**config.mk**
```make
export PLATFORM = asap7
export DESIGN_NAME = periph_uart_tx_flat
export DESIGN_NICKNAME = d
export VERILOG_FILES = /design/src/rtl/periph_uart_tx_pkg.sv /design/src/rtl/periph_uart_tx_if.sv /design/src/rtl/periph_uart_tx_sync_fifo.sv /design/src/rtl/periph_uart_tx.sv /design/src/flat_wrapper.sv
export SDC_FILE = /design/constraint.sdc
export NUM_CORES = 1
export LEC_CHECK = 0
export BUFFER_PORTS_ARGS = -buffer_cell BUFx2_ASAP7_75t_R
export CAP_MARGIN = 10
export CORE_UTILIZATION = 50
export CORNER = WC
export DETAILED_ROUTE_END_ITERATION = 7
export PLACE_DENSITY = 0.82
export SYNTH_ARGS = -nofsm -noshare
export SYNTH_HDL_FRONTEND = slang
export SYNTH_SLANG_ARGS = --single-unit
```
**constraint.sdc**
```tcl
# times in ps, capacitances in fF
create_clock -name sys_clk -period 695 [get_ports sys_clk]
set_input_delay 69.5 -clock sys_clk [delete_from_list [all_inputs] [get_ports sys_clk]]
set_output_delay 69.5 -clock sys_clk [all_outputs]
set_load 1 [all_outputs]
```
**src/rtl/periph_uart_tx_pkg.sv**
```systemverilog
// Shared constants, types and register map for the peripheral UART transmitter.
package periph_uart_pkg;

  localparam int unsigned ADDR_W = 31;
  localparam int unsigned DATA_W = 32;
  localparam int unsigned STRB_W = 4;
  localparam int unsigned DIV_W  = 16;

  localparam logic [1:0] REG_STATUS = 2'd0;
  localparam logic [1:0] REG_TXDATA = 2'd1;
  localparam logic [1:0] REG_BAUD   = 2'd2;
  localparam logic [1:0] REG_RSVD   = 2'd3;

  localparam int unsigned STAT_FULL  = 0;
  localparam int unsigned STAT_EMPTY = 1;
  localparam int unsigned STAT_BUSY  = 2;
  localparam int unsigned STAT_OVF   = 3;

  typedef enum logic [1:0] {
    IDLE,
    START,
    DATA,
    STOP
  } uart_tx_state_e;

  typedef struct packed {
    logic              write;
    logic [ADDR_W-1:0] addr;
    logic [DATA_W-1:0] wdata;
    logic [STRB_W-1:0] wstrb;
  } periph_req_t;

endpackage

```
**src/rtl/periph_uart_tx_if.sv**
```systemverilog
// Peripheral memory bus as seen by the UART transmitter.
interface periph_uart_tx_if;
  import periph_uart_pkg::*;

  logic              periph_mem_valid;
  logic [ADDR_W-1:0] periph_mem_addr;
  logic              periph_mem_write;
  logic [DATA_W-1:0] periph_mem_wdata;
  logic [STRB_W-1:0] periph_mem_wstrb;
  logic [DATA_W-1:0] periph_mem_rdata;
  logic              periph_mem_ready;

  modport master (
    output periph_mem_valid, periph_mem_addr, periph_mem_write,
           periph_mem_wdata, periph_mem_wstrb,
    input  periph_mem_rdata, periph_mem_ready
  );

  modport slave (
    input  periph_mem_valid, periph_mem_addr, periph_mem_write,
           periph_mem_wdata, periph_mem_wstrb,
    output periph_mem_rdata, periph_mem_ready
  );
endinterface

```
**src/rtl/periph_uart_tx_sync_fifo.sv**
```systemverilog
// Single-clock FIFO; a push into a full FIFO lands only if a pop frees a slot that cycle.
module sync_fifo #(
  parameter  int unsigned WIDTH = 8,
  parameter  int unsigned DEPTH = 16,
  localparam int unsigned PTR_W = $clog2(DEPTH),
  localparam int unsigned CNT_W = PTR_W + 1
) (
  input  logic             sys_clk,
  input  logic             rst,
  input  logic             push,
  input  logic             pop,
  input  logic [WIDTH-1:0] wdata,
  output logic [WIDTH-1:0] rdata,
  output logic             full,
  output logic             empty,
  output logic [CNT_W-1:0] count
);
  logic [WIDTH-1:0] mem [DEPTH];
  logic [PTR_W-1:0] wr_ptr_q;
  logic [PTR_W-1:0] rd_ptr_q;
  logic             do_push_c;
  logic             do_pop_c;

  assign full      = (count == CNT_W'(DEPTH));
  assign empty     = (count == '0);
  assign rdata     = mem[rd_ptr_q];
  assign do_pop_c  = pop & ~empty;
  assign do_push_c = push & (~full | do_pop_c);

  always_ff @(posedge sys_clk) begin
    if (rst) begin
      wr_ptr_q <= '0;
      rd_ptr_q <= '0;
      count    <= '0;
    end else begin
      if (do_push_c) wr_ptr_q <= wr_ptr_q + PTR_W'(1);
      if (do_pop_c)  rd_ptr_q <= rd_ptr_q + PTR_W'(1);
      count <= count + CNT_W'(do_push_c) - CNT_W'(do_pop_c);
    end
  end

  // Storage carries no reset; validity is tracked by count.
  always_ff @(posedge sys_clk) begin
    if (do_push_c) mem[wr_ptr_q] <= wdata;
  end
endmodule

```
**src/rtl/periph_uart_tx.sv**
```systemverilog
// Memory-mapped 8N1 UART transmitter: bus decode, STATUS/TXDATA/BAUD_DIV registers, serialiser.
module periph_uart_tx
  import periph_uart_pkg::*;
#(
  parameter int unsigned      FIFO_DEPTH  = 16,
  parameter logic [DIV_W-1:0] DEFAULT_DIV = 16'd433
) (
  input  logic            sys_clk,
  input  logic            rst,
  periph_uart_tx_if.slave bus,
  output logic            uart_txd,
  output logic            tx_irq
);
  localparam int unsigned CNT_W = $clog2(FIFO_DEPTH) + 1;

  periph_req_t       req_c;
  logic [1:0]        reg_sel_c;
  logic              accept_c;
  logic              hold_q;
  logic              ready_q;
  logic [DATA_W-1:0] rdata_q;
  logic [DATA_W-1:0] rdata_c;
  logic [DIV_W-1:0]  baud_div_q;
  logic              overflow_q;
  logic              txdata_wr_c;
  logic              fifo_pop_c;
  logic              fifo_full;
  logic              fifo_empty;
  logic [7:0]        fifo_rdata;
  logic [CNT_W-1:0]  fifo_count;
  uart_tx_state_e    state_q;
  logic [7:0]        shift_q;
  logic [2:0]        bit_idx_q;
  logic [DIV_W-1:0]  baud_cnt_q;
  logic              unused_c;

  assign req_c = '{write: bus.periph_mem_write,
                   addr:  bus.periph_mem_addr,
                   wdata: bus.periph_mem_wdata,
                   wstrb: bus.periph_mem_wstrb};
  assign reg_sel_c = req_c.addr[3:2];

  // hold_q blocks re-acceptance until the master drops valid after its request.
  assign accept_c    = bus.periph_mem_valid & ~ready_q & ~hold_q;
  assign txdata_wr_c = accept_c & req_c.write & (reg_sel_c == REG_TXDATA) & req_c.wstrb[0];
  assign fifo_pop_c  = (state_q == IDLE) & ~fifo_empty;

  assign bus.periph_mem_ready = ready_q;
  assign bus.periph_mem_rdata = rdata_q;

  assign unused_c = ^{req_c.addr[ADDR_W-1:4], req_c.addr[1:0],
                      req_c.wdata[DATA_W-1:16], req_c.wstrb[STRB_W-1:2], fifo_count};

  sync_fifo #(
    .WIDTH (8),
    .DEPTH (FIFO_DEPTH)
  ) u_fifo (
    .sys_clk (sys_clk),
    .rst     (rst),
    .push    (txdata_wr_c),
    .pop     (fifo_pop_c),
    .wdata   (req_c.wdata[7:0]),
    .rdata   (fifo_rdata),
    .full    (fifo_full),
    .empty   (fifo_empty),
    .count   (fifo_count)
  );

  // Read data mux; TXDATA and the reserved slot read as zero.
  always_comb begin
    rdata_c = '0;
    case (reg_sel_c)
      REG_STATUS: begin
        rdata_c[STAT_FULL]  = fifo_full;
        rdata_c[STAT_EMPTY] = fifo_empty;
        rdata_c[STAT_BUSY]  = (state_q != IDLE);
        rdata_c[STAT_OVF]   = overflow_q;
      end
      REG_BAUD: rdata_c[DIV_W-1:0] = baud_div_q;
      default:  rdata_c = '0;
    endcase
  end

  always_ff @(posedge sys_clk) begin
    if (rst) begin
      ready_q    <= 1'b0;
      rdata_q    <= '0;
      hold_q     <= 1'b0;
      overflow_q <= 1'b0;
      baud_div_q <= DEFAULT_DIV;
    end else begin
      ready_q <= accept_c;
      rdata_q <= (accept_c && !req_c.write) ? rdata_c : '0;
      hold_q  <= bus.periph_mem_valid & (hold_q | accept_c);
      if (txdata_wr_c && fifo_full && !fifo_pop_c) begin
        overflow_q <= 1'b1;
      end else if (accept_c && req_c.write && reg_sel_c == REG_STATUS &&
                   req_c.wstrb[0] && req_c.wdata[STAT_OVF]) begin
        overflow_q <= 1'b0;
      end
      if (accept_c && req_c.write && reg_sel_c == REG_BAUD) begin
        if (req_c.wstrb[0]) baud_div_q[7:0]  <= req_c.wdata[7:0];
        if (req_c.wstrb[1]) baud_div_q[15:8] <= req_c.wdata[15:8];
      end
    end
  end

  // Serialiser: txd is registered alongside the state so each level lasts BAUD_DIV+1 cycles.
  always_ff @(posedge sys_clk) begin
    if (rst) begin
      state_q    <= IDLE;
      uart_txd   <= 1'b1;
      tx_irq     <= 1'b1;
      shift_q    <= '0;
      bit_idx_q  <= '0;
      baud_cnt_q <= '0;
    end else begin
      tx_irq <= fifo_empty & (state_q == IDLE);
      case (state_q)
        IDLE: begin
          uart_txd <= 1'b1;
          if (fifo_pop_c) begin
            shift_q    <= fifo_rdata;
            baud_cnt_q <= baud_div_q;
            uart_txd   <= 1'b0;
            state_q    <= START;
          end
        end
        START: begin
          if (baud_cnt_q == '0) begin
            state_q    <= DATA;
            bit_idx_q  <= '0;
            baud_cnt_q <= baud_div_q;
            uart_txd   <= shift_q[0];
          end else begin
            baud_cnt_q <= baud_cnt_q - DIV_W'(1);
          end
        end
        DATA: begin
          if (baud_cnt_q == '0) begin
            baud_cnt_q <= baud_div_q;
            shift_q    <= shift_q >> 1;
            if (bit_idx_q == 3'd7) begin
              state_q  <= STOP;
              uart_txd <= 1'b1;
            end else begin
              bit_idx_q <= bit_idx_q + 3'd1;
              uart_txd  <= shift_q[1];
            end
          end else begin
            baud_cnt_q <= baud_cnt_q - DIV_W'(1);
          end
        end
        STOP: begin
          if (baud_cnt_q == '0) state_q <= IDLE;
          else                  baud_cnt_q <= baud_cnt_q - DIV_W'(1);
        end
        default: begin
          state_q  <= IDLE;
          uart_txd <= 1'b1;
        end
      endcase
    end
  end
endmodule

```
**src/flat_wrapper.sv**
```systemverilog
// flat-port wrapper written by rule: the top's interface ports become plain ports
module periph_uart_tx_flat import periph_uart_pkg::*;
#(
  parameter int unsigned      FIFO_DEPTH  = 16,
  parameter logic [DIV_W-1:0] DEFAULT_DIV = 16'd433
)
  (sys_clk, rst, uart_txd, tx_irq, bus_periph_mem_valid, bus_periph_mem_addr, bus_periph_mem_write, bus_periph_mem_wdata, bus_periph_mem_wstrb, bus_periph_mem_rdata, bus_periph_mem_ready);
  periph_uart_tx_if bus_i ();
  input  logic sys_clk;
  input  logic rst;
  output logic uart_txd;
  output logic tx_irq;
  input wire logic [$bits(bus_i.periph_mem_valid)-1:0] bus_periph_mem_valid;
  input wire logic [$bits(bus_i.periph_mem_addr)-1:0] bus_periph_mem_addr;
  input wire logic [$bits(bus_i.periph_mem_write)-1:0] bus_periph_mem_write;
  input wire logic [$bits(bus_i.periph_mem_wdata)-1:0] bus_periph_mem_wdata;
  input wire logic [$bits(bus_i.periph_mem_wstrb)-1:0] bus_periph_mem_wstrb;
  output wire logic [$bits(bus_i.periph_mem_rdata)-1:0] bus_periph_mem_rdata;
  output wire logic [$bits(bus_i.periph_mem_ready)-1:0] bus_periph_mem_ready;
  assign bus_i.periph_mem_valid = bus_periph_mem_valid;
  assign bus_i.periph_mem_addr = bus_periph_mem_addr;
  assign bus_i.periph_mem_write = bus_periph_mem_write;
  assign bus_i.periph_mem_wdata = bus_periph_mem_wdata;
  assign bus_i.periph_mem_wstrb = bus_periph_mem_wstrb;
  assign bus_periph_mem_rdata = bus_i.periph_mem_rdata;
  assign bus_periph_mem_ready = bus_i.periph_mem_ready;
  periph_uart_tx #(.FIFO_DEPTH(FIFO_DEPTH), .DEFAULT_DIV(DEFAULT_DIV)) u_core (.sys_clk(sys_clk), .rst(rst), .bus(bus_i), .uart_txd(uart_txd), .tx_irq(tx_irq));
endmodule
```
Yosys cells after proc, flatten, opt, wreduce, memory -nomap -nowiden
Memory sizes are Yosys's and may differ from the RTL's. A register that Yosys moved wholly into a read port is not among the register bits. Index checks and enable logic that the tools add are counted.

Memory bits (writable): 128. Latch bits: 0. Output and inout port bits: 35. Memory bits (read-only): 0. Logic and storage cells: 114. Memories: 1. Register bits after elaboration: 95. Bits of input ports: 71.

Multiply operators: 0. Bitwise logic cells: 18. Muxes and demuxes: 29. Shifts and indexed selects: 0. Divide/modulo/power cells: 0. Magnitude comparators: 0. Add/subtract/negate cells: 6. Equality and inequality tests: 14. Reductions and logical operators: 29.

Memories: u_core.u_fifo.mem (words 16, bits a word 8, rd ports 1, clocked after Yosys merged registers in 1, wr ports 1, line periph_uart_tx_sync_fifo.sv:18) `logic [WIDTH-1:0] mem [DEPTH];`.

Operators by type and width (count): 16-bit two-way mux (3); 16-bit one-hot mux with 3 select lines (1); 16-bit logical NOT (1); 8-bit two-way mux (2); 8-bit one-hot mux with 2 select lines (1); 16-bit by 1-bit subtractor with 16-bit output (second input constant) (1); 1-bit AND (10); 2-bit two-way mux (5); 2-bit by 1-bit != test with 1-bit output (second input constant) (5); 3-bit two-way mux (3); 4-bit by 1-bit adder with 4-bit output (second input constant) (2); 1-bit logical AND (8); 1-bit two-way mux (8); 4-bit two-way mux (2); 2-bit one-hot mux with 4 select lines (1); 4-bit one-hot mux with 2 select lines (1); 2-bit nonzero test (4); 2-bit == test (second input constant) (3); 1-bit NOT (6); 3-bit one-hot mux with 2 select lines (1); 2-bit AND reduction (3); 3-bit AND reduction (2); 5-bit by 1-bit adder with 5-bit output (1); 5-bit == test (second input constant) (1); 15 further kinds (21).

Depth between registers and ports, before layout
Gate-level depths: netlist of the first run.

Depth in word-level cells: 9. Gate-level depth with buffers: 13. Mapped depth without buffers: 11.

Hierarchy
From an unflattened synthesis of the first run, not the netlist that was laid out.

Cells, all modules: 1206. Area total of the unflattened synthesis: 150.320 um^2.

By module, submodules not included: sync_fifo (times used 1, sequential area each 42.282 um^2, area an instance 100.544 um^2, cells each 803); periph_uart_tx (times used 1, sequential area each 19.246 um^2, area an instance 49.776 um^2, cells each 403).

Worst setup path after synthesis of the first run
OpenSTA, ideal clock, no wires.

Path kind: reg2reg. From: register u_core.u_fifo.count[2]. To: register u_core.u_fifo.count[4]. Arrival time: 588.0 ps. Buffers on the path: 1. Data required time: 666.9 ps. Stages on the path, launching flop included: 13. Clock period less this slack: 616.1 ps. Setup time: 28.1 ps. Setup slack: 78.9 ps. Path through: DFFHQNx1 -> AND4x1 -> AO21x1 -> BUFx2 -> AND3x1 -> NOR2x1 -> OR2x2 -> FAx1 -> INVx1 -> OR4x1 -> OA21x2 -> XOR2x2 -> AND2x2.

Word-level cells in the longest chain between the ends: 8. Elaborated cells on any way between the ends: 10. Those cells by class: add/sub (2); eq/ne (1); bitwise (6); reduce/logical (1).

Ends and longest elaborated chain: start, declared (line periph_uart_tx_sync_fifo.sv:16) `output logic [CNT_W-1:0] count`; start signal, assigned (line periph_uart_tx_sync_fifo.sv:38) `count <= count + CNT_W'(do_push_c) - CNT_W'(do_pop_c);`; 5-bit logical NOT (line periph_uart_tx_sync_fifo.sv:25) `assign empty = (count == '0);`; 1-bit NOT (line periph_uart_tx_sync_fifo.sv:27, periph_uart_tx.sv:46); 1-bit AND (line periph_uart_tx.sv:46) `assign fifo_pop_c = (state_q == IDLE) & ~fifo_empty;`; 1-bit AND (line periph_uart_tx_sync_fifo.sv:27) `assign do_pop_c = pop & ~empty;`; 1-bit OR (line periph_uart_tx_sync_fifo.sv:28) `assign do_push_c = push & (~full | do_pop_c);`; 1-bit AND (line periph_uart_tx_sync_fifo.sv:28); 5-bit by 1-bit adder with 5-bit output (line periph_uart_tx_sync_fifo.sv:38); 5-bit by 1-bit subtractor with 5-bit output * (line periph_uart_tx_sync_fifo.sv:38).

Mark *: on every way between the ends. The rest lies on a longest branch, timed or not. A chain may end at the register's enable or synchronous reset.

Worst setup path in the final report of the first run
From: register u_core.u_fifo.count[1]. To: register u_core.u_fifo.count[4].

The elaborated chain is that of the path after synthesis.

==> impl_results.md, run 1 <==
- Setup TNS: 0 ps
- Synthesis-stage register bit count: between 200 and 250
- Non-filler instance count after layout: approximately 1,300
- Clock transition at path regs: 23 ps
- Post CTS Setup Buffer Count: 0
- CTS max path bufs: 3
- WL M2: 1.05 mm
- Max cap viols: 0
- DR iter-0 viols: roughly 290
- Pin count of the biggest net entering global routing: 74
- Grt ovf: 0
- Worst path top cell family by delay: simple AND/OR/NAND/NOR gates
- Tcrit/Tclk final: between 90 and 100%
- Placed Area: 148 µm²
- TritonCTS clock tree: built
- Die Span X: 19.2 µm
- CTS Hold Buffers Added: 22
- Post_cts resized: 0
- Status: completed
- Worst R2R Start: u_core.u_fifo.count[1]$_SDFF_PP0_
- Core area: approximately 290 µm²
- Die height: 19.2 µm
- Placed Cells: about 1,300
- Gpl congestion: 0.573
- Share of the synthesized area in the top cell type: between 40% and 50%
- Root buf cell: BUFx4
- Wire length on M4: approximately 270 µm
- Register-to-Register Path Depth: 11
- Filler cell count: 1,388
- Design Area, Final: about 160 µm²
- Worst-case vdd ir drop: about 2.4 mV
- Ant diodes: 0
- Launch point of the worst path: u_core.u_fifo.count[1]$_SDFF_PP0_
- Worst endpoint required time: a little over 800 ps
- Critical path startpoint category: register
- Worst-margin pin slew: 244 ps
- RSZ-0062 raised after global routing: false
- Arrival @ worst endpoint: around 770 ps
- DR DRC count: 0
- Critical Path, Cell by Cell: AND4x1 -> AO21x1 -> AND3x1 -> NOR2x1 -> OR2x2 -> FAx1 -> INVx1 -> OR4x1 -> OA21x2 -> XOR2x2 -> AND2x2
- Worst r2r dst: u_core.u_fifo.count[4]$_SDFF_PP0_
- Slew headroom: 23.9%
- Leakage power: 2040 nW
- Vias in the first global route: between 8,000 and 9,000
- R2R setup slack: around 52 ps
- FMAX: approximately 1.6 GHz
- Post-DP HPWL: about 1.8 mm
- Latest clock arrival within the worst-skew pair: between 100 and 150 ps
- Ratio of cells with drive above 1 in the final layout: between 30% and 40%
- # clock sinks: approximately 210
- Initial Util: around half
- Largest cells by area after synthesis: DFFHQNx1 41%, NAND2x1 11%, OA21x2 9.4%, OA211x2 6.0%, AO21x1 4.8%
- Worst Setup Path Type: register to register
- Synth cell types: 39
- CP max FO: 7
- Num CTS Buffers: 26
- Final Setup Violations: 0
- Most frequent cells after synthesis: 211 x DFFHQNx1, 194 x NAND2x1, 137 x OA21x2
- Critical Path Stages: 11
- First-pass GRT wire length: 4.37 mm
- Most frequent cell after synthesis: DFFHQNx1
- Row count: 63
- Total length of routed wires: between 2 and 3 mm
- Worst Skew: between 10 and 15 ps
- Crit path max-delay cell type: DFFHQNx1
- Final Critical Period: between 600 and 700 ps
- Final hold violations: 0
- Drt wl/cell: 2.08 µm
- Vias per cell: between 7 and 8
- TritonRoute pass-1 iters: 4
- Post-Syn Area: approximately 150 µm²
- H-Tree Level Count: 1
- CP max stage delay: 97 ps
- Worst min path class: input pin to register
- IO Pins: 106
- Total GRT Usage: under 10%
- FF/Latch Area: ~62 µm²
- Syn Area/Cell: about 0.13 µm²
- DRT antenna net count: 0
- Ys flop type: DFFHQNx1
- Buf+Inv Stages, Crit Path: 1
- Crit end category: register
- Area grow syn2layout: 5.57%
- Post-synthesis sequential area ratio: 41.4%
- M3 wire len: ~1.4 mm
- Yosys Warn Count: 1
- Vias: 9,939
- Port Buffers: 42
- Async set-or-reset flop fraction in the synthesized netlist: 0%
- PwrDens: 5650 nW/µm²
- Synth area leader: DFFHQNx1
- Setup crit end: u_core.u_fifo.count[4]$_SDFF_PP0_
- Multi-input logic area: 73.6 µm²
- Cells after Synth: about 1,200
- Max-slew violations: 0
- DIE AREA: 370 µm²
- Nets: approximately 1,300
-- kinds of logic (layout without fill, tap and decap cells) --
family	count (synthesis)	after routing	share of synthesized area, %
AOI/OAI and AO/OA	346	346	24.6
xor gates and xnor gates	9	9	0.971
adders and majority gates	2	2	0.226
buffers and inverters	214	233	9.06
DFF	211	211	41.4
other	1	16	0.0294
and+or+nand+nor	391	391	23.7
-- registers in the layout (all words and copies together) (netlist names), named ones only --
register / flops
u_core.bit_idx_q: 3
u_core.uart_txd: 1
u_core.tx_irq: 1
u_core.u_fifo.wr_ptr_q: 4
u_core.baud_div_q: 16
u_core.u_fifo.mem: 128
u_core.state_q: 2
u_core.bus.periph_mem_ready: 1
u_core.overflow_q: 1
u_core.u_fifo.count: 5
u_core.u_fifo.rd_ptr_q: 4
u_core.shift_q: 8
u_core.hold_q: 1
u_core.bus.periph_mem_rdata: 16
u_core.baud_cnt_q: 16
-- metrics by stage --
stage	total power, mW	hold WS (ps)	worst slack, ps	util [%]
2_1_floorplan	0.646	72.9	78.9	-
3_3_place_gp	0.662	75.3	65.3	50.7
3_5_place_dp	0.665	76.7	51.9	50.7
4_1_cts	0.886	0.0951	52.2	53.5
5_1_grt	0.913	0.583	30.3	53.7
6_report	0.887	5.92	52.2	53.7
-- worst min path at each step --
stage	from	to	slack (ps)	depth (start not counted)
3_5_place_dp	u_core.baud_cnt_q[15]$_SDFFE_PP0P_	u_core.baud_cnt_q[15]$_SDFFE_PP0P_	77	1
4_1_cts	bus_periph_mem_write	u_core.bus.periph_mem_rdata[0]$_SDFF_PP0_	0.1	4
2_1_floorplan	u_core.baud_cnt_q[15]$_SDFFE_PP0P_	u_core.baud_cnt_q[15]$_SDFFE_PP0P_	73	1
6_report	bus_periph_mem_wdata[0]	u_core.u_fifo.mem[2][0]$_DFFE_PP_	6	2
3_3_place_gp	u_core.baud_cnt_q[15]$_SDFFE_PP0P_	u_core.baud_cnt_q[15]$_SDFFE_PP0P_	75	1
5_1_grt	bus_periph_mem_wdata[0]	u_core.u_fifo.mem[3][0]$_DFFE_PP_	0.6	2
-- cell usage in the layout (no fill, tap or decap), types with 30 or more instances in the layout --
| master | Yosys | layout |
|---|---|---|
| OR3x1 | 30 | 30 |
| AND3x1 | 51 | 51 |
| NAND2x1 | 194 | 194 |
| OA21x2 | 137 | 137 |
| AO21x1 | 82 | 82 |
| DFFHQNx1 | 211 | 209 |
| OA211x2 | 76 | 76 |
| INVx1 | 99 | 98 |
| NOR2x1 | 33 | 33 |
| BUFx2 | 91 | 96 |
| AND2x2 | 39 | 39 |
-- report_power, final --
part	leakage, nW	internal (mW)	total, mW	switching, mW
clock	112	0.127	0.226	0.0988
sequential	626	0.325	0.348	0.0223
combinational	1300	0.156	0.313	0.156
total	2040	0.608	0.887	0.277
-- worst reg2reg max path: stages, from the launching register on --
cell	delay (ps)
DFFHQNx1	97
AND4x1	81
AO21x1	76
AND3x1	57
NOR2x1	22
OR2x2	45
FAx1	52
INVx1	25
OR4x1	61
OA21x2	30
XOR2x2	48
AND2x2	28
-- final cells by class --
cell class                 count  area share (%)
multi-input combinational    748            46.9
sequential                   211            39.2
timing repair buffer          86            4.07
clock buffer                  46            3.97
inverter                     100            2.81
tap                          126            2.34
tie                           16           0.446
clock inverter                 1           0.223
-- per-layer routing --
layer | vias to the layer above | share of wire, % | global-route usage, %
M5 | 2 | 2.6 | 1.96
M7 | - | 0.036 | 0
M1 | 3931 | - | -
M6 | 2 | 0 | 0
M3 | 555 | 50 | 18.6
M2 | 5373 | 38 | 20.9
M4 | 76 | 9.8 | 1.88
Note: power is estimated with default switching activity, not from simulation.
==> run 2, diff against run 1 <==
CORE_MARGIN = 2.5   (was unset)
SYNTH_HIERARCHICAL = 1   (was unset)
SYNTH_MINIMUM_KEEP_SIZE = 0   (was unset)
==> impl_results.md, run 2 <==
- Clock transition at path regs: 24 ps (about the same)
- IO Pins: 106 (unchanged)
- DRT antenna net count: 0 (unchanged)
- RSZ-0062 raised after global routing: false
- Root buf cell: BUFx4
- Crit path max-delay cell type: DFFHQNx1
- Critical Path, Cell by Cell: AND5x1 -> INVx1 -> AND2x2 -> NOR2x1 -> AOI211x1 -> BUFx5 -> AND2x2 -> AO21x1
- Max-slew violations: 0 (unchanged)
- Vias per cell: 7.74 (+3.8%)
- Synth cell types: 41 (+5.1%)
- Most frequent cells after synthesis: 211 x DFFHQNx1, 169 x AO21x1, 135 x INVx1
- Max cap viols: 0 (unchanged)
- Setup TNS: 0 ps (unchanged)
- Biggest register: u_core/u_fifo/mem
- Pwr Total: 951 µW (+7.2%)
- Cells after Synth: 1,206 (+2.7%)
- Post-Syn Area: 150 µm² (+1.2%)
- Worst R2R Start: u_core/u_fifo/count[3]$_SDFF_PP0_
- Status: completed
- Ant diodes: 0 (unchanged)
- H-Tree Level Count: 1 (unchanged)
- Share of the synthesized area in the top cell type: 40.9% (-0.47 points)
- Grt ovf: 0 (unchanged)
- Most frequent cell on the critical path: AND2x2
- Hold Path Origin: bus_periph_mem_wdata[1]
- Design Area, Final: 158 µm² (+0.45%)
- Post-DP HPWL: 1.96 mm (+11%)
- R2R setup slack: 103 ps (+51 ps)
- PwrDens: 6030 nW/µm² (+6.7%)
- Arrival @ worst endpoint: 723 ps (-43 ps)
- Placed Area: 150 µm² (+1.3%)
- Critical path startpoint category: register
- Num CTS Buffers: 25 (-3.8%)
- DR iter-0 viols: 324 (+11%)
- Nets: 1,283 (+1.7%)
- Filler cell count: 1,375 (-0.94%)
- Syn Area/Cell: 0.125 µm² (-1.5%)
- Latest clock arrival within the worst-skew pair: 142 ps (-6 ps)
- Final Setup Violations: 0 (unchanged)
- TritonCTS clock tree: built
- Core area: 294 µm² (+0.63%)
- Tcrit/Tclk final: 85.2% (-7.3 points)
- Synth area leader: DFFHQNx1
- Largest cells by area after synthesis: DFFHQNx1 41%, AO21x1 9.8%, OA211x2 7.2%, NAND2x1 6.9%, AND3x1 5.9%
- Ratio of cells with drive above 1 in the final layout: 25.0% (-10 points)
- DR DRC count: 0 (unchanged)
- Ys flop type: DFFHQNx1
- Slew headroom: 25.9% (+2.0 points)
- Synthesis-stage register bit count: 211 (unchanged)
- Post CTS Setup Buffer Count: 0 (unchanged)
- Yosys Warn Count: 34 (+33)
- Final hold violations: 0 (unchanged)
- Pin count of the biggest net entering global routing: 57 (-23%)
- CP max stage delay: 107 ps (+9 ps)
- Worst Setup Path Type: register to register
- Crit end category: register
- Worst Skew: 12.7 ps (-1.50 ps)
- Post-synthesis sequential area ratio: 40.9% (-0.47 points)
- # clock sinks: 211 (unchanged)
- Gpl congestion: 0.571 (-0.31%)
- Worst Hold End: u_core/u_fifo/mem[4][1]$_DFFE_PP_
- DIE AREA: 499 µm² (+35%)
- Worst r2r dst: u_core/u_fifo/mem[10][0]$_DFFE_PP_
- Total GRT Usage: 6.68% (-2.2 points)
- Most common cell after layout, fill and taps aside: DFFHQNx1
- TritonRoute pass-1 iters: 4 (unchanged)
- Worst min path class: input pin to register
- Vias: 10,500 (+5.2%)
- Async set-or-reset flop fraction in the synthesized netlist: 0% (unchanged)
- Worst hold stages: 2 (unchanged)
- Worst endpoint required time: 826 ps (+8 ps)
- Drt wl/cell: 2.16 µm (+3.9%)
- Register-to-Register Path Depth: 8 (-3)
- Most frequent cell after synthesis: DFFHQNx1
- Flip-flop count of the largest register after layout: 128 (unchanged)
- Total length of routed wires: 2.92 mm (+5.3%)
- Vias in the first global route: 9,019 (+0.79%)
- CTS max path bufs: 3 (unchanged)
- CP max FO: 18 (+11)
- FMAX: 1.69 GHz (+8.6%)
- First-pass GRT wire length: 4.54 mm (+4.0%)
- Leakage power: 1940 nW (-5.1%)
- Final Critical Period: 592 ps (-50.7 ps)
- Die Span X: 22.3 µm (+16%)
- Row count: 63 (unchanged)
- Die height: 22.3 µm (+16%)
- Area grow syn2layout: 4.83%
- Port Buffers: 42 (unchanged)
- Initial Util: 51.1% (+0.27 points)
- Commonest cells after routing, fill and taps aside: 209 x DFFHQNx1, 169 x AO21x1, 135 x INVx1, 119 x NAND2x1, 101 x AND3x1
- Worst-margin pin slew: 237 ps (-6.46 ps)
- Worst-case vdd ir drop: 2.08 mV (-12%)
[run 2: cell count changes after synthesis, moves of 19 or more]
| cell | previous run | this run |
|---|---|---|
| OR3x1 | 30 | 11 |
| INVx1 | 99 | 135 |
| BUFx2 | 91 | 117 |
| NAND2x1 | 194 | 119 |
| AOI21x1 | 11 | 62 |
| AO21x1 | 82 | 169 |
| AND3x1 | 51 | 101 |
| OA21x2 | 137 | 15 |
[run 2: power breakdown]
part           switching [mW]  total, mW  internal (mW)
Combinational           0.188      0.384          0.194
Sequential             0.0268      0.359          0.332
Clock                  0.0951      0.207          0.112
Total                   0.310      0.951          0.639
[run 2: what timing repair did]
action | in CTS | in global routing
setup endpoints to repair | 0 | 0
hold buffers | 16 | 10
gates resized for setup | 0 | 0
endpoints found under the hold margin | 14 | 15
[run 2: cells by family (layout without fill, tap and decap cells)]
kind of cell | Yosys count | after routing | share of synthesized area, %
xor gates and xnor gates | 7 | 7 | 0.747
adders and majority gates | 1 | 1 | 0.136
and+or+nand+nor | 330 | 330 | 20.0
DFF | 211 | 211 | 40.9
buffers and inverters | 266 | 271 | 10.6
other | 1 | 16 | 0.0291
AOI/OAI and AO/OA | 390 | 390 | 27.6
[run 2: critical path: cells and delay by family (launching register included)]
| family | cells | cell delay, ps |
|---|---|---|
| buffers and inverters | 2 | 109 |
| DFF | 1 | 107 |
| AOI/OAI and AO/OA | 2 | 122 |
| and+or+nand+nor | 4 | 236 |
[run 2: final cells by class]
class                   instances  area, µm²  area share (%)
well taps                     126       3.67            2.33
tie cells                      16      0.700           0.444
clock inverters                 1     0.0729          0.0463
inverters                     135       5.90            3.75
multi-input cells             728       72.8            46.2
repair buffers                 94       7.32            4.64
clock buffers                  41       5.54            3.52
flip-flops and latches        211       61.6            39.1
[run 2: metal layers]
metal	GRT usage [%]	vias to the layer above	routed length, µm
M7	0	-	0
M6	0	0	0
M5	1.28	0	72
M4	1.40	69	292
M3	14.0	673	1470
M2	15.5	5631	1090
M1	-	4086	-
[run 2: worst max-delay path by stage]
stage	start	endpoint	slack [ps]	depth (start not counted)
floorplan	u_core/u_fifo/count[2]$_SDFF_PP0_	u_core/u_fifo/count[2]$_SDFF_PP0_	102	10
global placement	bus_periph_mem_addr[3]	u_core/u_fifo/mem[14][7]$_DFFE_PP_	119	8
detailed placement	u_core/u_fifo/count[2]$_SDFF_PP0_	u_core/u_fifo/mem[14][5]$_DFFE_PP_	116	8
CTS	u_core/u_fifo/count[3]$_SDFF_PP0_	u_core/u_fifo/mem[10][0]$_DFFE_PP_	108	8
global route	u_core/u_fifo/count[2]$_SDFF_PP0_	u_core/u_fifo/mem[10][0]$_DFFE_PP_	83	8
finish	u_core/u_fifo/count[3]$_SDFF_PP0_	u_core/u_fifo/mem[10][0]$_DFFE_PP_	103	8
[run 2: per-stage QoR]
step	std cells	hold WS [ps]	utilization [%]	setup WS [ps]
floorplan	1221	77.7	-	102
global placement	1284	83.4	51.1	119
detailed placement	1284	85.2	51.1	116
CTS	1342	0.290	53.4	108
global route	1352	0.301	53.6	83.4
finish	1352	9.22	53.6	103
==> run 3, diff against run 2 <==
CORE_UTILIZATION = 48   (was 50)
PLACE_DENSITY = 0.79   (was 0.82)
==> impl_results.md, run 3 (synthesized netlist as in run 2, its figures left out) <==
- Biggest register: u_core/u_fifo/mem
- Status: completed
- DP Worst Slack: 102 ps (-13.4 ps)
- Initial Util: 49.3% (-1.9 points)
- Non-filler instance count after layout: 1,360 (+0.59%)
- Core area: 305 µm² (+3.8%)
- Commonest cells after routing, fill and taps aside: 209 x DFFHQNx1, 169 x AO21x1, 135 x INVx1, 119 x NAND2x1
- Pwr Total: 955 µW (+0.47%)
- Critical Path, Cell by Cell: AND4x1 -> AND4x1 -> AND3x1 -> BUFx3 -> NAND2x1 -> AO21x1
- Root buf cell: BUFx4
- Post_cts resized: 0 (unchanged)
- FMAX: 1.70 GHz (+0.41%)
- DR DRC count: 0 (unchanged)
- Leakage power: 1950 nW (+0.90%)
- DIE AREA: 515 µm² (+3.2%)
- Final setup margin: 105 ps (+2.39 ps)
- Total length of routed wires: 2.98 mm (+2.1%)
- Vias in the first global route: 9,466 (+5.0%)
- Buf+Inv Stages, Crit Path: 1 (-1)
- Crit end category: register
- Critical path startpoint category: register
- Vias: 10,500 (+0.25%)
- Worst min path class: input pin to register
- TritonRoute pass-1 iters: 4 (unchanged)
- Flip-flop count of the largest register after layout: 128 (unchanged)
- Row count: 64 (+1.6%)
- Worst endpoint required time: 825 ps (about the same)
- Arrival @ worst endpoint: 720 ps (-3 ps)
- Max-slew violations: 0 (unchanged)
- Wire length on M4: 262 µm (-10%)
- Vias per cell: 7.71 (-0.34%)
- Die Span X: 22.7 µm (+1.6%)
- First-pass GRT wire length: 4.70 mm (+3.6%)
- Total GRT Usage: 6.81% (+0.13 points)
- Most common cell after layout, fill and taps aside: DFFHQNx1
- Die height: 22.7 µm (+1.6%)
- Post-DP HPWL: 2.01 mm (+2.1%)
- Filler cell count: 1,441 (+4.8%)
- Clock transition at path regs: 22 ps (-2 ps)
- Drt wl/cell: 2.19 µm (+1.5%)
- DRT antenna net count: 0 (unchanged)
- Area grow syn2layout: 5.19%
- CP max stage delay: 104 ps (-2 ps)
- Gpl congestion: 0.555 (-2.9%)
- RSZ-0062 raised after global routing: false
- Most frequent cell on the critical path: AND4x1
- TritonCTS clock tree: built
- Worst Skew: 11.2 ps (-1.43 ps)
- Max cap viols: 0 (unchanged)
- CTS max path bufs: 3 (unchanged)
- Pin count of the biggest net entering global routing: 66 (+16%)
- Tcrit/Tclk final: 84.8% (-0.34 points)
- Placed Area: 151 µm² (+0.43%)
- Worst-margin pin slew: 235 ps (-2.25 ps)
- Crit path max-delay cell type: AND4x1
- Final Critical Period: 590 ps (-2.39 ps)
- Setup TNS: 0 ps (unchanged)
- Port Buffers: 42 (unchanged)
- Design Area, Final: 158 µm² (+0.34%)
- Worst Setup Path Type: register to register
- Top Metal Used: M5
- Latest clock arrival within the worst-skew pair: 141 ps (about the same)
- Nets: 1,289 (+0.47%)
- # clock sinks: 211 (unchanged)
- WL M2: 1.12 mm (+3.0%)
- Grt ovf: 0 (unchanged)
- M3 wire len: 1.53 mm (+4.0%)
- Num CTS Buffers: 26 (+4.0%)
- H-Tree Level Count: 1 (unchanged)
- Worst-case vdd ir drop: 2.07 mV (-0.29%)
- CP max FO: 30 (+12)
- Final hold violations: 0 (unchanged)
- Placed Cells: 1,295 (+0.86%)
- PwrDens: 6040 nW/µm² (+0.12%)
- Worst path top cell family by delay: simple AND/OR/NAND/NOR gates
- DR iter-0 viols: 327 (+0.93%)
- IO Pins: 106 (unchanged)
- Final Setup Violations: 0 (unchanged)
- Ratio of cells with drive above 1 in the final layout: 25.4% (+0.37 points)
- Ant diodes: 0 (unchanged)
- Slew headroom: 26.6% (+0.70 points)
## run 3: cell count changes in the layout (fill, tap and decap cells not counted), sizes merged
cell	before	now
INV	136	135
BUF	135	142
## run 3: path summary, 6_finish.rpt
| kind | from | endpoint | slack [ps] | cells past startpoint |
|---|---|---|---|---|
| setup / recovery | u_core/bus.periph_mem_ready$_SDFF_PP0_ | u_core/u_fifo/mem[15][7]$_DFFE_PP_ | 105 | 6 |
| hold reg to reg | u_core/shift_q[4]$_SDFFE_PP0P_ | u_core/shift_q[4]$_SDFFE_PP0P_ | 86 | 1 |
| hold / removal | bus_periph_mem_wdata[4] | u_core/u_fifo/mem[1][4]$_DFFE_PP_ | 8 | 2 |
| setup reg to reg | u_core/bus.periph_mem_ready$_SDFF_PP0_ | u_core/u_fifo/mem[15][7]$_DFFE_PP_ | 105 | 6 |
## run 3: where the power goes
part / switching [mW] / total, mW / internal, mW
Sequential: 0.0240 / 0.357 / 0.332
Combinational: 0.192 / 0.387 / 0.194
Clock: 0.0939 / 0.211 / 0.117
## run 3: metrics by stage
stage	util [%]	hold slack [ps]
finish	51.8	7.71
global route	51.8	0.847
CTS	51.6	1.06
detailed placement	49.4	84.0
global placement	49.4	83.8
floorplan	-	77.7
## run 3: area by class of cell
cell class	instances	area, µm²	area share [%]
repair buffers	99	7.61	4.81
well taps	128	3.73	2.36
flip-flops and latches	211	61.6	38.9
clock buffers	43	5.80	3.67
tie cells	16	0.700	0.443
inverters	135	5.90	3.73
multi-input cells	728	72.8	46.0
## run 3: worst register-to-register path: stages (launching register included)
cell and delay [ps]:
DFFHQNx1 91, AND4x1 74, AND4x1 104, AND3x1 96, BUFx3 94, NAND2x1 74
AO21x1 48
## run 3: what timing repair did
| action | in CTS | in global routing |
|---|---|---|
| hold endpoints to repair | 13 | 8 |
| hold buffers | 14 | 8 |
| setup buffers | 0 | 0 |
## run 3: layer usage
metal | track usage [%] | vias up
M7 | 0 | -
M6 | 0 | 0
M3 | 14.7 | 593
M5 | 1.17 | 0
M4 | 1.34 | 67
M2 | 15.5 | 5727
M1 | - | 4098
